File: src/rtl/mac_sched_pkg.sv
// Shared definitions for the MAC array scheduler.
//   state_e    : scheduler FSM states
//   MODE_*     : encodings presented on the mode output
//   mode_of()  : maps a one-hot owner to its mode encoding
package mac_sched_pkg;

  typedef enum logic [2:0] {
    ST_IDLE   = 3'd0,
    ST_LOAD   = 3'd1,
    ST_STREAM = 3'd2,
    ST_DRAIN  = 3'd3,
    ST_DONE   = 3'd4
  } state_e;

  localparam logic [2:0] MODE_IDLE  = 3'd0;
  localparam logic [2:0] MODE_PIPE  = 3'd1;
  localparam logic [2:0] MODE_LAYER = 3'd2;

  // Requester 0 is the pipeline client, requester 1 the layering client.
  function automatic logic [2:0] mode_of(input logic [1:0] owner);
    if (owner[1]) return MODE_LAYER;
    if (owner[0]) return MODE_PIPE;
    return MODE_IDLE;
  endfunction

endpackage

File: src/rtl/mac_sched_ctrl_if.sv
// Request/response bundle between the job requesters and the MAC scheduler.
//   req[1:0]            job request level (bit 0 pipeline, bit 1 layering)
//   len_0 / len_1       activation beat counts per requester
//   abort               terminate the running job
//   gnt, done, busy     ownership, completion pulse, activity
//   mode                0 idle, 1 pipeline, 2 layering
//   load_weights, clear, a_rd_en, valid_ctrl   MAC array controls
// slave  : scheduler side, master : requester side.
interface mac_sched_ctrl_if #(
  parameter int N_MACS = 4,
  parameter int VC_W   = 12,
  parameter int CNT_W  = 8
);
  logic [1:0]        req;
  logic [CNT_W-1:0]  len_0;
  logic [CNT_W-1:0]  len_1;
  logic              abort;
  logic [1:0]        gnt;
  logic [1:0]        done;
  logic              busy;
  logic [2:0]        mode;
  logic              load_weights;
  logic [N_MACS-1:0] clear;
  logic              a_rd_en;
  logic [VC_W-1:0]   valid_ctrl;

  modport master (
    output req, len_0, len_1, abort,
    input  gnt, done, busy, mode, load_weights, clear, a_rd_en, valid_ctrl
  );

  modport slave (
    input  req, len_0, len_1, abort,
    output gnt, done, busy, mode, load_weights, clear, a_rd_en, valid_ctrl
  );
endinterface

File: src/rtl/rr_arbiter.sv
// Two-way round-robin grant.
//   req[1:0] : request vector
//   ptr      : index of the requester granted last
//   gnt[1:0] : one-hot grant (all zero when nothing requests)
module rr_arbiter (
  input  logic [1:0] req,
  input  logic       ptr,
  output logic [1:0] gnt
);

  genvar gi;
  generate
    for (gi = 0; gi < 2; gi++) begin : g_gnt
      // A requester wins when it asks alone, or on a tie when it did not win last.
      assign gnt[gi] = req[gi] && (!req[1-gi] || (ptr != 1'(gi)));
    end
  endgenerate

endmodule

File: src/rtl/mac_sched_ctrl.sv
// Job scheduler for a column of MAC units.
// One job at a time: grant -> LOAD (weights, clear) -> STREAM (len beats of
// activation fetch) -> DRAIN (flush the valid wavefront) -> DONE (pulse).
// Ports:
//   clk  : rising-edge clock
//   rst  : synchronous, active-low reset
//   bus  : mac_sched_ctrl_if.slave request/response bundle
// All outputs come straight from flops; each is computed from the next state.
module mac_sched_ctrl
  import mac_sched_pkg::*;
#(
  parameter int N_MACS = 4,
  parameter int VC_W   = 12,
  parameter int CNT_W  = 8
) (
  input  logic             clk,
  input  logic             rst,
  mac_sched_ctrl_if.slave  bus
);

  localparam int DR_W = (VC_W > 2) ? $clog2(VC_W) : 1;

  state_e            state_q, state_d;
  logic              ptr_q, ptr_d;
  logic [CNT_W-1:0]  cnt_q, cnt_d;
  logic [DR_W-1:0]   drn_q, drn_d;
  logic [1:0]        gnt_q, gnt_d;
  logic [1:0]        done_q, done_d;
  logic              busy_q, busy_d;
  logic [2:0]        mode_q, mode_d;
  logic              lw_q, lw_d;
  logic [N_MACS-1:0] clear_q, clear_d;
  logic              rd_q, rd_d;
  logic [VC_W-1:0]   vc_q, vc_d;

  logic [1:0]        arb_gnt;
  logic              aborting;
  logic              clear_all;

  rr_arbiter u_arb (
    .req (bus.req),
    .ptr (ptr_q),
    .gnt (arb_gnt)
  );

  // Next-state and next-output logic.
  always_comb begin
    state_d   = state_q;
    ptr_d     = ptr_q;
    cnt_d     = cnt_q;
    drn_d     = drn_q;
    gnt_d     = gnt_q;
    mode_d    = mode_q;
    clear_all = 1'b0;
    aborting  = (state_q != ST_IDLE) && bus.abort;

    if (aborting) begin
      // Drop the job immediately and wipe the accumulators; the pointer
      // already moved at grant time so the other requester wins the next tie.
      state_d   = ST_IDLE;
      gnt_d     = 2'b00;
      mode_d    = MODE_IDLE;
      clear_all = 1'b1;
    end else begin
      unique case (state_q)
        ST_IDLE: begin
          if (bus.req != 2'b00) begin
            state_d = ST_LOAD;
            gnt_d   = arb_gnt;
            mode_d  = mode_of(arb_gnt);
            ptr_d   = arb_gnt[1];
            cnt_d   = arb_gnt[1] ? bus.len_1 : bus.len_0;
          end
        end
        ST_LOAD: begin
          state_d = (cnt_q != '0) ? ST_STREAM : ST_DONE;
        end
        ST_STREAM: begin
          // cnt_q holds the beats still to go, including this one.
          cnt_d = cnt_q - CNT_W'(1);
          if (cnt_q == CNT_W'(1)) begin
            state_d = ST_DRAIN;
            drn_d   = DR_W'(VC_W - 1);
          end
        end
        ST_DRAIN: begin
          drn_d = drn_q - DR_W'(1);
          if (drn_q == DR_W'(1)) begin
            state_d = ST_DONE;
          end
        end
        ST_DONE: begin
          state_d = ST_IDLE;
          gnt_d   = 2'b00;
          mode_d  = MODE_IDLE;
        end
        default: begin
          state_d = ST_IDLE;
          gnt_d   = 2'b00;
          mode_d  = MODE_IDLE;
        end
      endcase
    end

    if (state_d == ST_LOAD) begin
      clear_all = 1'b1;
    end

    busy_d = (state_d != ST_IDLE);
    lw_d   = (state_d == ST_LOAD);
    rd_d   = (state_d == ST_STREAM);
    done_d = (state_d == ST_DONE) ? gnt_q : 2'b00;

    // The wavefront injects a one for every STREAM cycle; it is empty by
    // construction in DONE, and forced empty in IDLE so an abort flushes it.
    if (state_d == ST_IDLE || state_d == ST_DONE) begin
      vc_d = '0;
    end else begin
      vc_d = {vc_q[VC_W-2:0], (state_d == ST_STREAM)};
    end
  end

  genvar gi;
  generate
    for (gi = 0; gi < N_MACS; gi++) begin : g_clear
      assign clear_d[gi] = clear_all;
    end
  endgenerate

  always_ff @(posedge clk) begin
    if (!rst) begin
      state_q <= ST_IDLE;
      ptr_q   <= 1'b1;
      cnt_q   <= '0;
      drn_q   <= '0;
      gnt_q   <= 2'b00;
      done_q  <= 2'b00;
      busy_q  <= 1'b0;
      mode_q  <= MODE_IDLE;
      lw_q    <= 1'b0;
      clear_q <= '0;
      rd_q    <= 1'b0;
      vc_q    <= '0;
    end else begin
      state_q <= state_d;
      ptr_q   <= ptr_d;
      cnt_q   <= cnt_d;
      drn_q   <= drn_d;
      gnt_q   <= gnt_d;
      done_q  <= done_d;
      busy_q  <= busy_d;
      mode_q  <= mode_d;
      lw_q    <= lw_d;
      clear_q <= clear_d;
      rd_q    <= rd_d;
      vc_q    <= vc_d;
    end
  end

  assign bus.gnt          = gnt_q;
  assign bus.done         = done_q;
  assign bus.busy         = busy_q;
  assign bus.mode         = mode_q;
  assign bus.load_weights = lw_q;
  assign bus.clear        = clear_q;
  assign bus.a_rd_en      = rd_q;
  assign bus.valid_ctrl   = vc_q;

endmodule

File: src/flat_wrapper.sv
// flat-port wrapper written by rule: the top's interface ports become plain ports
module mac_sched_ctrl_flat import mac_sched_pkg::*;
#(
  parameter int N_MACS = 4,
  parameter int VC_W   = 12,
  parameter int CNT_W  = 8
)
  (clk, rst, bus_req, bus_len_0, bus_len_1, bus_abort, bus_gnt, bus_done, bus_busy, bus_mode, bus_load_weights, bus_clear, bus_a_rd_en, bus_valid_ctrl);
  mac_sched_ctrl_if #(.N_MACS(N_MACS), .VC_W(VC_W), .CNT_W(CNT_W)) bus_i ();
  input  logic clk;
  input  logic rst;
  input wire logic [$bits(bus_i.req)-1:0] bus_req;
  input wire logic [$bits(bus_i.len_0)-1:0] bus_len_0;
  input wire logic [$bits(bus_i.len_1)-1:0] bus_len_1;
  input wire logic [$bits(bus_i.abort)-1:0] bus_abort;
  output wire logic [$bits(bus_i.gnt)-1:0] bus_gnt;
  output wire logic [$bits(bus_i.done)-1:0] bus_done;
  output wire logic [$bits(bus_i.busy)-1:0] bus_busy;
  output wire logic [$bits(bus_i.mode)-1:0] bus_mode;
  output wire logic [$bits(bus_i.load_weights)-1:0] bus_load_weights;
  output wire logic [$bits(bus_i.clear)-1:0] bus_clear;
  output wire logic [$bits(bus_i.a_rd_en)-1:0] bus_a_rd_en;
  output wire logic [$bits(bus_i.valid_ctrl)-1:0] bus_valid_ctrl;
  assign bus_i.req = bus_req;
  assign bus_i.len_0 = bus_len_0;
  assign bus_i.len_1 = bus_len_1;
  assign bus_i.abort = bus_abort;
  assign bus_gnt = bus_i.gnt;
  assign bus_done = bus_i.done;
  assign bus_busy = bus_i.busy;
  assign bus_mode = bus_i.mode;
  assign bus_load_weights = bus_i.load_weights;
  assign bus_clear = bus_i.clear;
  assign bus_a_rd_en = bus_i.a_rd_en;
  assign bus_valid_ctrl = bus_i.valid_ctrl;
  mac_sched_ctrl #(.N_MACS(N_MACS), .VC_W(VC_W), .CNT_W(CNT_W)) u_core (.clk(clk), .rst(rst), .bus(bus_i));
endmodule
File: config.mk
export PLATFORM = asap7
export DESIGN_NAME = mac_sched_ctrl_flat
export DESIGN_NICKNAME = d
export VERILOG_FILES = /design/src/rtl/mac_sched_pkg.sv /design/src/rtl/mac_sched_ctrl_if.sv /design/src/rtl/rr_arbiter.sv /design/src/rtl/mac_sched_ctrl.sv /design/src/flat_wrapper.sv
export SDC_FILE = /design/constraint.sdc
export NUM_CORES = 1
export LEC_CHECK = 0
export BUFFER_PORTS_ARGS = -buffer_cell BUFx2_ASAP7_75t_R
export CAP_MARGIN = 20
export CORE_AREA = 0.8 0.8 6.6 9.6
export CORNER = TC
export CTS_CLUSTER_SIZE = 10
export DETAILED_ROUTE_END_ITERATION = 16
export DIE_AREA = 0 0 7.4 10.4
export PLACE_DENSITY = 0.92
export SETUP_SLACK_MARGIN = 2.0
export SLEW_MARGIN = 30
export SYNTH_ARGS = -nofsm -noshare
export SYNTH_HDL_FRONTEND = slang
export SYNTH_HIERARCHICAL = 1
export SYNTH_MINIMUM_KEEP_SIZE = 0
export SYNTH_SLANG_ARGS = --single-unit
File: constraint.sdc
# times in ps, capacitances in fF
create_clock -name clk -period 730 [get_ports clk]
set_input_delay 73 -clock clk [delete_from_list [all_inputs] [get_ports clk]]
set_output_delay 73 -clock clk [all_outputs]
set_load 5 [all_outputs]
# Word level (Yosys, flattened, before mapping)
# Index checks and enable logic that the tools add are counted.
# Widths: inputs -> output; s select.
# word_totals
reg_bits,39
out_inout_bits,26
# classes
n_addsub,2
n_bitwise,4
muxes,30
eq_ne,10
n_reduce_logical,24
# ops
operator,n
$mux 3,10
$mux 8,2
$pmux 8 s2,1
$pmux 3 s4,1
$mux 1,11
$eq 3x2->1 const B,3
$reduce_and 3->1,3
$eq 8x1->1 const B,1
$pmux 4 s2,1
$reduce_bool 8->1,1
$sub 8x1->8 const B,1
$eq 3x1->1 const B,2
$logic_not 3->1,2
$pmux 3 s2,1
$reduce_bool 2->1,3
$reduce_bool 3->1,2
$eq 4x1->1 const B,1
$mux 4,1
$ne 2x1->1 const B,2
$not 1->1,4
$pmux 2 s2,1
$reduce_and 2->1,2
$reduce_or 2->1,2
$sub 4x1->4 const B,1
other kinds (6),11

# Longest topological paths before layout
# depth
ltp_word,15
ltp_mapped,9
ltp_nobuf,7

# Hierarchy
# Netlist, hierarchy kept.
# modules_own_cells
module,cells_per_inst,area_per_inst_um2,n_inst,seq_area_each_um2
mac_sched_ctrl,222,27.629,1,10.789
rr_arbiter,3,0.277,1,0.000

# Worst setup path before layout
# Ideal clock, no wire load.
# synth_path
path_kind,input port to flip-flop
startpoint,in bus_req[1]
endpoint,reg u_core.cnt_q[7]
required_time_ps,709.6
t_arrival_ps,236.0
cell_stages,8
n_path_buf,2
path_slack_ps,473.6
path_cell_list,INVx2 > AOI21x1 > BUFx2 > INVx1 > BUFx2 > AO221x1 > OA21x2 > AO32x1
# synth_between
elab_chain_cells,4
word_cells_on_any_way,7
# synth_lines
item,line,text
from (decl),flat_wrapper.sv:12,input wire logic [$bits(bus_i.req)-1:0] bus_req;
$logic_and 1x1->1,rr_arbiter.sv:15,assign gnt[gi] = req[gi] && (!req[1-gi] || (ptr != 1'(gi)));
named net u_core.arb_gnt[1],mac_sched_ctrl.sv:36,logic [1:0] arb_gnt;
$mux 8,mac_sched_ctrl.sv:72,cnt_d = arb_gnt[1] ? bus.len_1 : bus.len_0;
$mux 8,mac_sched_ctrl.sv:67,if (bus.req != 2'b00) begin
$pmux 8 s2,mac_sched_ctrl.sv:65,unique case (state_q)
to (signal assigned),mac_sched_ctrl.sv:147,cnt_q <= cnt_d;
to (decl),mac_sched_ctrl.sv:25,"logic [CNT_W-1:0] cnt_q, cnt_d;"
# The timed path passes the listed nets, and every way through them passes these cells. The select of a mux whose other input is x is not followed.
# A chain may end at the register's enable or synchronous reset.

# Final worst setup path
# layout_path
startpoint,reg u_core.state_q[1]
endpoint,"reg u_core.vc_q[2], in the netlist u_core/bus.valid_ctrl[2]"
# layout_between
elab_chain_cells,6
word_cells_on_any_way,15
# layout_lines
item,line,text
from (decl),mac_sched_ctrl.sv:23,"state_e state_q, state_d;"
from (signal assigned),mac_sched_ctrl.sv:145,state_q <= state_d;
$eq 3x2->1 (tied with other cells),mac_sched_ctrl.sv:65,
$pmux 3 s4 or $logic_and 1x1->1 (tied branches),"mac_sched_ctrl.sv:65, mac_sched_ctrl.sv:55",
$mux 3 *,mac_sched_ctrl.sv:57,if (aborting) begin
$eq 3x3->1 or $logic_not 3->1 (tied branches),mac_sched_ctrl.sv:116,if (state_d == ST_IDLE || state_d == ST_DONE) begin
$logic_or 1x1->1 *,mac_sched_ctrl.sv:116,
$reduce_or 2->1 (no source line) *,n/a,
to (signal assigned),mac_sched_ctrl.sv:156,vc_q <= vc_d;
to (decl),mac_sched_ctrl.sv:34,"logic [VC_W-1:0] vc_q, vc_d;"
# Mark *: on every way between the ends. The rest lies on a longest branch, timed or not.

==> flow_metrics.env <==
export IMPL_status="complete, no violations"
export IMPL_drive_above_1_share_pct=43.07
export IMPL_crit_buf_inv=2
export IMPL_ys_async_sr_fraction_pct=0
export IMPL_endpoint_kind="flip-flop"
export IMPL_yosysTopAreaCell="DFFHQNx1"
export IMPL_mostFrequentLayoutCell="BUFx2"
export IMPL_cpMaxStageDelayCell="DFFHQNx1"
export IMPL_crit_top_cell="BUFx6f"
export IMPL_grt_pass1_vias=1874
export IMPL_clock_latency_ps=54
export IMPL_synth_xor_xnor_area_share_pct=0.5747
export IMPL_pwr_share_seq_pct=39.5
export IMPL_fin_ws_ps=432.2
export IMPL_synthFlopType="DFFHQNx1"
export IMPL_wl_per_cell_um=1.375
export IMPL_hold_viol=0
export IMPL_drt_iter0_markers=47
export IMPL_hold_buffers=0
export IMPL_dpl_worst_slack_ps=386.0
export IMPL_post_synth_num_cell_types=35
export IMPL_holdPathStages=1
export IMPL_start_util_pct=55.90
export IMPL_fin_crit_ps=297.8
export IMPL_first_pass_iters=3
export IMPL_worst_path_max_fanout=8
export IMPL_synth_comb_area_leader="simple AND/OR/NAND/NOR gates"
export IMPL_path_cells="OA21x2 > AND2x4 > AO222x2 > OAI21x1 > BUFx6f > BUFx6f > NOR2x1"
export IMPL_drc=0
export IMPL_crit_arrival_ps=348
export IMPL_netlist_instances=225
export IMPL_critical_path_class="flip-flop to flip-flop"
export IMPL_crit_path_start_kind="flip-flop"
export IMPL_clock_path_buffers=2
export IMPL_p_switching_uw=90.62
export IMPL_irDropWorstVdd_uv=3464
export IMPL_yosysWarnings=34
export IMPL_synth_adder_area_share_pct=0
export IMPL_synth_compound_area_share_pct=20.48
export IMPL_finalSetupViolCount=0
export IMPL_ys_seq_area_share_pct=38.66
export IMPL_diodes=0
export IMPL_rr_startpoint="u_core/state_q[1]$_SDFF_PN0_"
export IMPL_numPortBuffers=45
export IMPL_drt_total_wl_um=455
export IMPL_yosysTopAreaCellShare_pct=38.66
export IMPL_rows=32
export IMPL_grt_max_degree=17
export IMPL_timing_max_cap_violations=0
export IMPL_root_buffer="BUFx2"
export IMPL_final_cell_mix="BUFx2 (50), INVx1 (39), DFFHQNx1 (37), AND2x2 (21), AND3x1 (15)"
export IMPL_p_clk_share_pct=13.7
export IMPL_placed_area_sq_um=31.68
export IMPL_min_path_type="flip-flop to flip-flop"
export IMPL_slowest_delay_ps=86
export IMPL_holdPathEnd="u_core/bus.valid_ctrl[1]$_SDFF_PP0_"
export IMPL_tightest_slew_ps=92.72
export IMPL_syn_avg_cell_area_sq_um=0.1240
export IMPL_cts_htree_levels=2
export IMPL_path_delay_family="compound AO/OA/AOI/OAI gates"
export IMPL_cts_sinks=37
export IMPL_cts_tree="done"
export IMPL_nNetsFinal=287
export IMPL_place_congestion=0.4926
export IMPL_synth_area_leaders="DFFHQNx1 (39%), AND2x2 (6.6%), INVx1 (6.1%), OA21x2 (5.1%), AND3x1 (4.7%)"
export IMPL_power_leakage_uw=0.02771
export IMPL_cp_required_ps=781
export IMPL_grt_pass1_wl_um=742
export IMPL_synth_seq_cells=37
export IMPL_reg2reg_depth=7
export IMPL_cts_resized=0
export IMPL_cts_made_buffers=5
export IMPL_postLayoutCellArea_sq_um=32.75
export IMPL_postRouteAntennaNets=0
export IMPL_fin_skew_ps=5.700
export IMPL_dieArea_sq_um=76.96
export IMPL_post_cts_setup_buffer_count=0
export IMPL_syn_nets=246
export IMPL_dieHeight_um=10.40
export IMPL_die_w_um=7.400
export IMPL_rrSetupSlack_ps=432
export IMPL_slew_headroom_pct=71.02
export IMPL_power_share_combinational_pct=46.8
export IMPL_power_density_mw_per_mm2=6849
export IMPL_synth_simple_gate_area_share_pct=28.68
export IMPL_p_sw_share_pct=40.41
export IMPL_syn_to_final_growth_pct=17.35
export IMPL_tns_ps=0
export IMPL_vias=1922
export IMPL_vias_per_cell=5.807
export IMPL_rsz0062_at_grt="false"
export IMPL_slew_viol_final=0
export IMPL_dp_final_hpwl_um=360.2
export IMPL_reg2reg_to="u_core/bus.valid_ctrl[2]$_SDFF_PP0_"
export IMPL_post_route_period_util_pct=40.80
export IMPL_worstHoldStart="u_core/bus.valid_ctrl[0]$_SDFF_PP0_"
export IMPL_grt_usage_pct=7.664
export IMPL_grt_overflow_total=0
export IMPL_crit_start="u_core/state_q[1]$_SDFF_PN0_"
export IMPL_syn_area_sq_um=27.91
export IMPL_clk_pin_slew_worst_paths_ps=39
export IMPL_max_freq_ghz=3.358
export IMPL_ios=47
export IMPL_core_area_sq_um=49.92
export IMPL_intPower_uw=133.6
Yosys cell counts, drive strengths merged (5+ instances only):
master,n
AND3,15
AOI21,7
AO21,13
OA211,5
OA21,14
AND2,23
NAND2,12
BUF,14
NOR2,16
DFFHQN,37
AO32,5
INV,41
stage by stage:
stage | hold WS (ps) | std cells | utilization [%] | total power [uW]
after global routing | 44.03 | 331 | 65.60 | 232.1
final | 45.06 | 331 | 65.60 | 224.3
after global placement | 54.09 | 320 | 63.46 | 189.9
after floorplan | 52.63 | 225 | - | 184.5
after CTS | 44.85 | 328 | 64.72 | 219.5
after detailed placement | 54.55 | 320 | 63.46 | 191.1
flip-flops by register name, summed over array words and instances, names as in the netlist:
signal                   count
u_core/cnt_q                 8
u_core/bus.clear             1
u_core/bus.gnt               1
u_core/ptr_q                 1
u_core/state_q               3
u_core/bus.mode              2
u_core/bus.done              2
u_core/bus.busy              1
u_core/bus.load_weights      1
u_core/bus.valid_ctrl       12
u_core/drn_q                 4
u_core/bus.a_rd_en           1
layout make-up:
cell class / count / area (sq um)
timing repair buffer: 48 / 3.718
fill: 261 / 17.18
clock inverter: 3 / 0.2624
tie: 1 / 0.04374
multi-input combinational: 132 / 13.88
sequential: 37 / 10.79
inverter: 41 / 1.823
tap: 64 / 1.866
clock buffer: 5 / 0.3645
power by group through the flow:
| stage | clock network, uW | registers [uW] | logic (uW) |
|---|---|---|---|
| 2_1_floorplan | 0 | 88.1 | 96.4 |
| 3_3_place_gp | 0 | 91.4 | 98.5 |
| 3_5_place_dp | 0 | 91.4 | 99.7 |
| 4_1_cts | 31.0 | 88.5 | 100 |
| 5_1_grt | 32.7 | 89.3 | 110 |
| 6_report | 30.7 | 88.5 | 105 |
worst max-delay path by stage:
stage / slack [ps] / endpoint / cells after the start
floorplan: 474 / u_core/cnt_q[7]$_SDFFE_PN0P_ / 8
global placement: 391 / u_core/bus.valid_ctrl[2]$_SDFF_PP0_ / 6
detailed placement: 386 / u_core/bus.valid_ctrl[2]$_SDFF_PP0_ / 6
CTS: 383 / u_core/bus.valid_ctrl[2]$_SDFF_PP0_ / 5
global route: 426 / u_core/bus.valid_ctrl[2]$_SDFF_PP0_ / 7
finish: 432 / u_core/bus.valid_ctrl[2]$_SDFF_PP0_ / 7
metal layers:
layer  track usage, %  wire length, um  share of wire (%)
M2              14.14              153                 34
M3              16.61              236                 52
M6                  0                0                  0
M5              4.069               24                5.3
M7                  0                0                  0
M4              2.343               41                9.0
worst reg2reg max path, stage delays in order (launching register included):
cell and delay, ps:
DFFHQNx1 86, OA21x2 39, AND2x4 27, AO222x2 50
OAI21x1 26, BUFx6f 30, BUFx6f 25, NOR2x1 12
cell families (layout without fill, tap and decap cells):
logic type             count (synthesis)  in the layout
AO/OA/AOI/OAI                         52             52
XOR/XNOR                               1              1
buffers and inverters                 55             97
flip-flops                            37             37
other                                  1              1
AND/OR/NAND/NOR                       79             79
No activity file was read; power rests on OpenSTA's default activity.
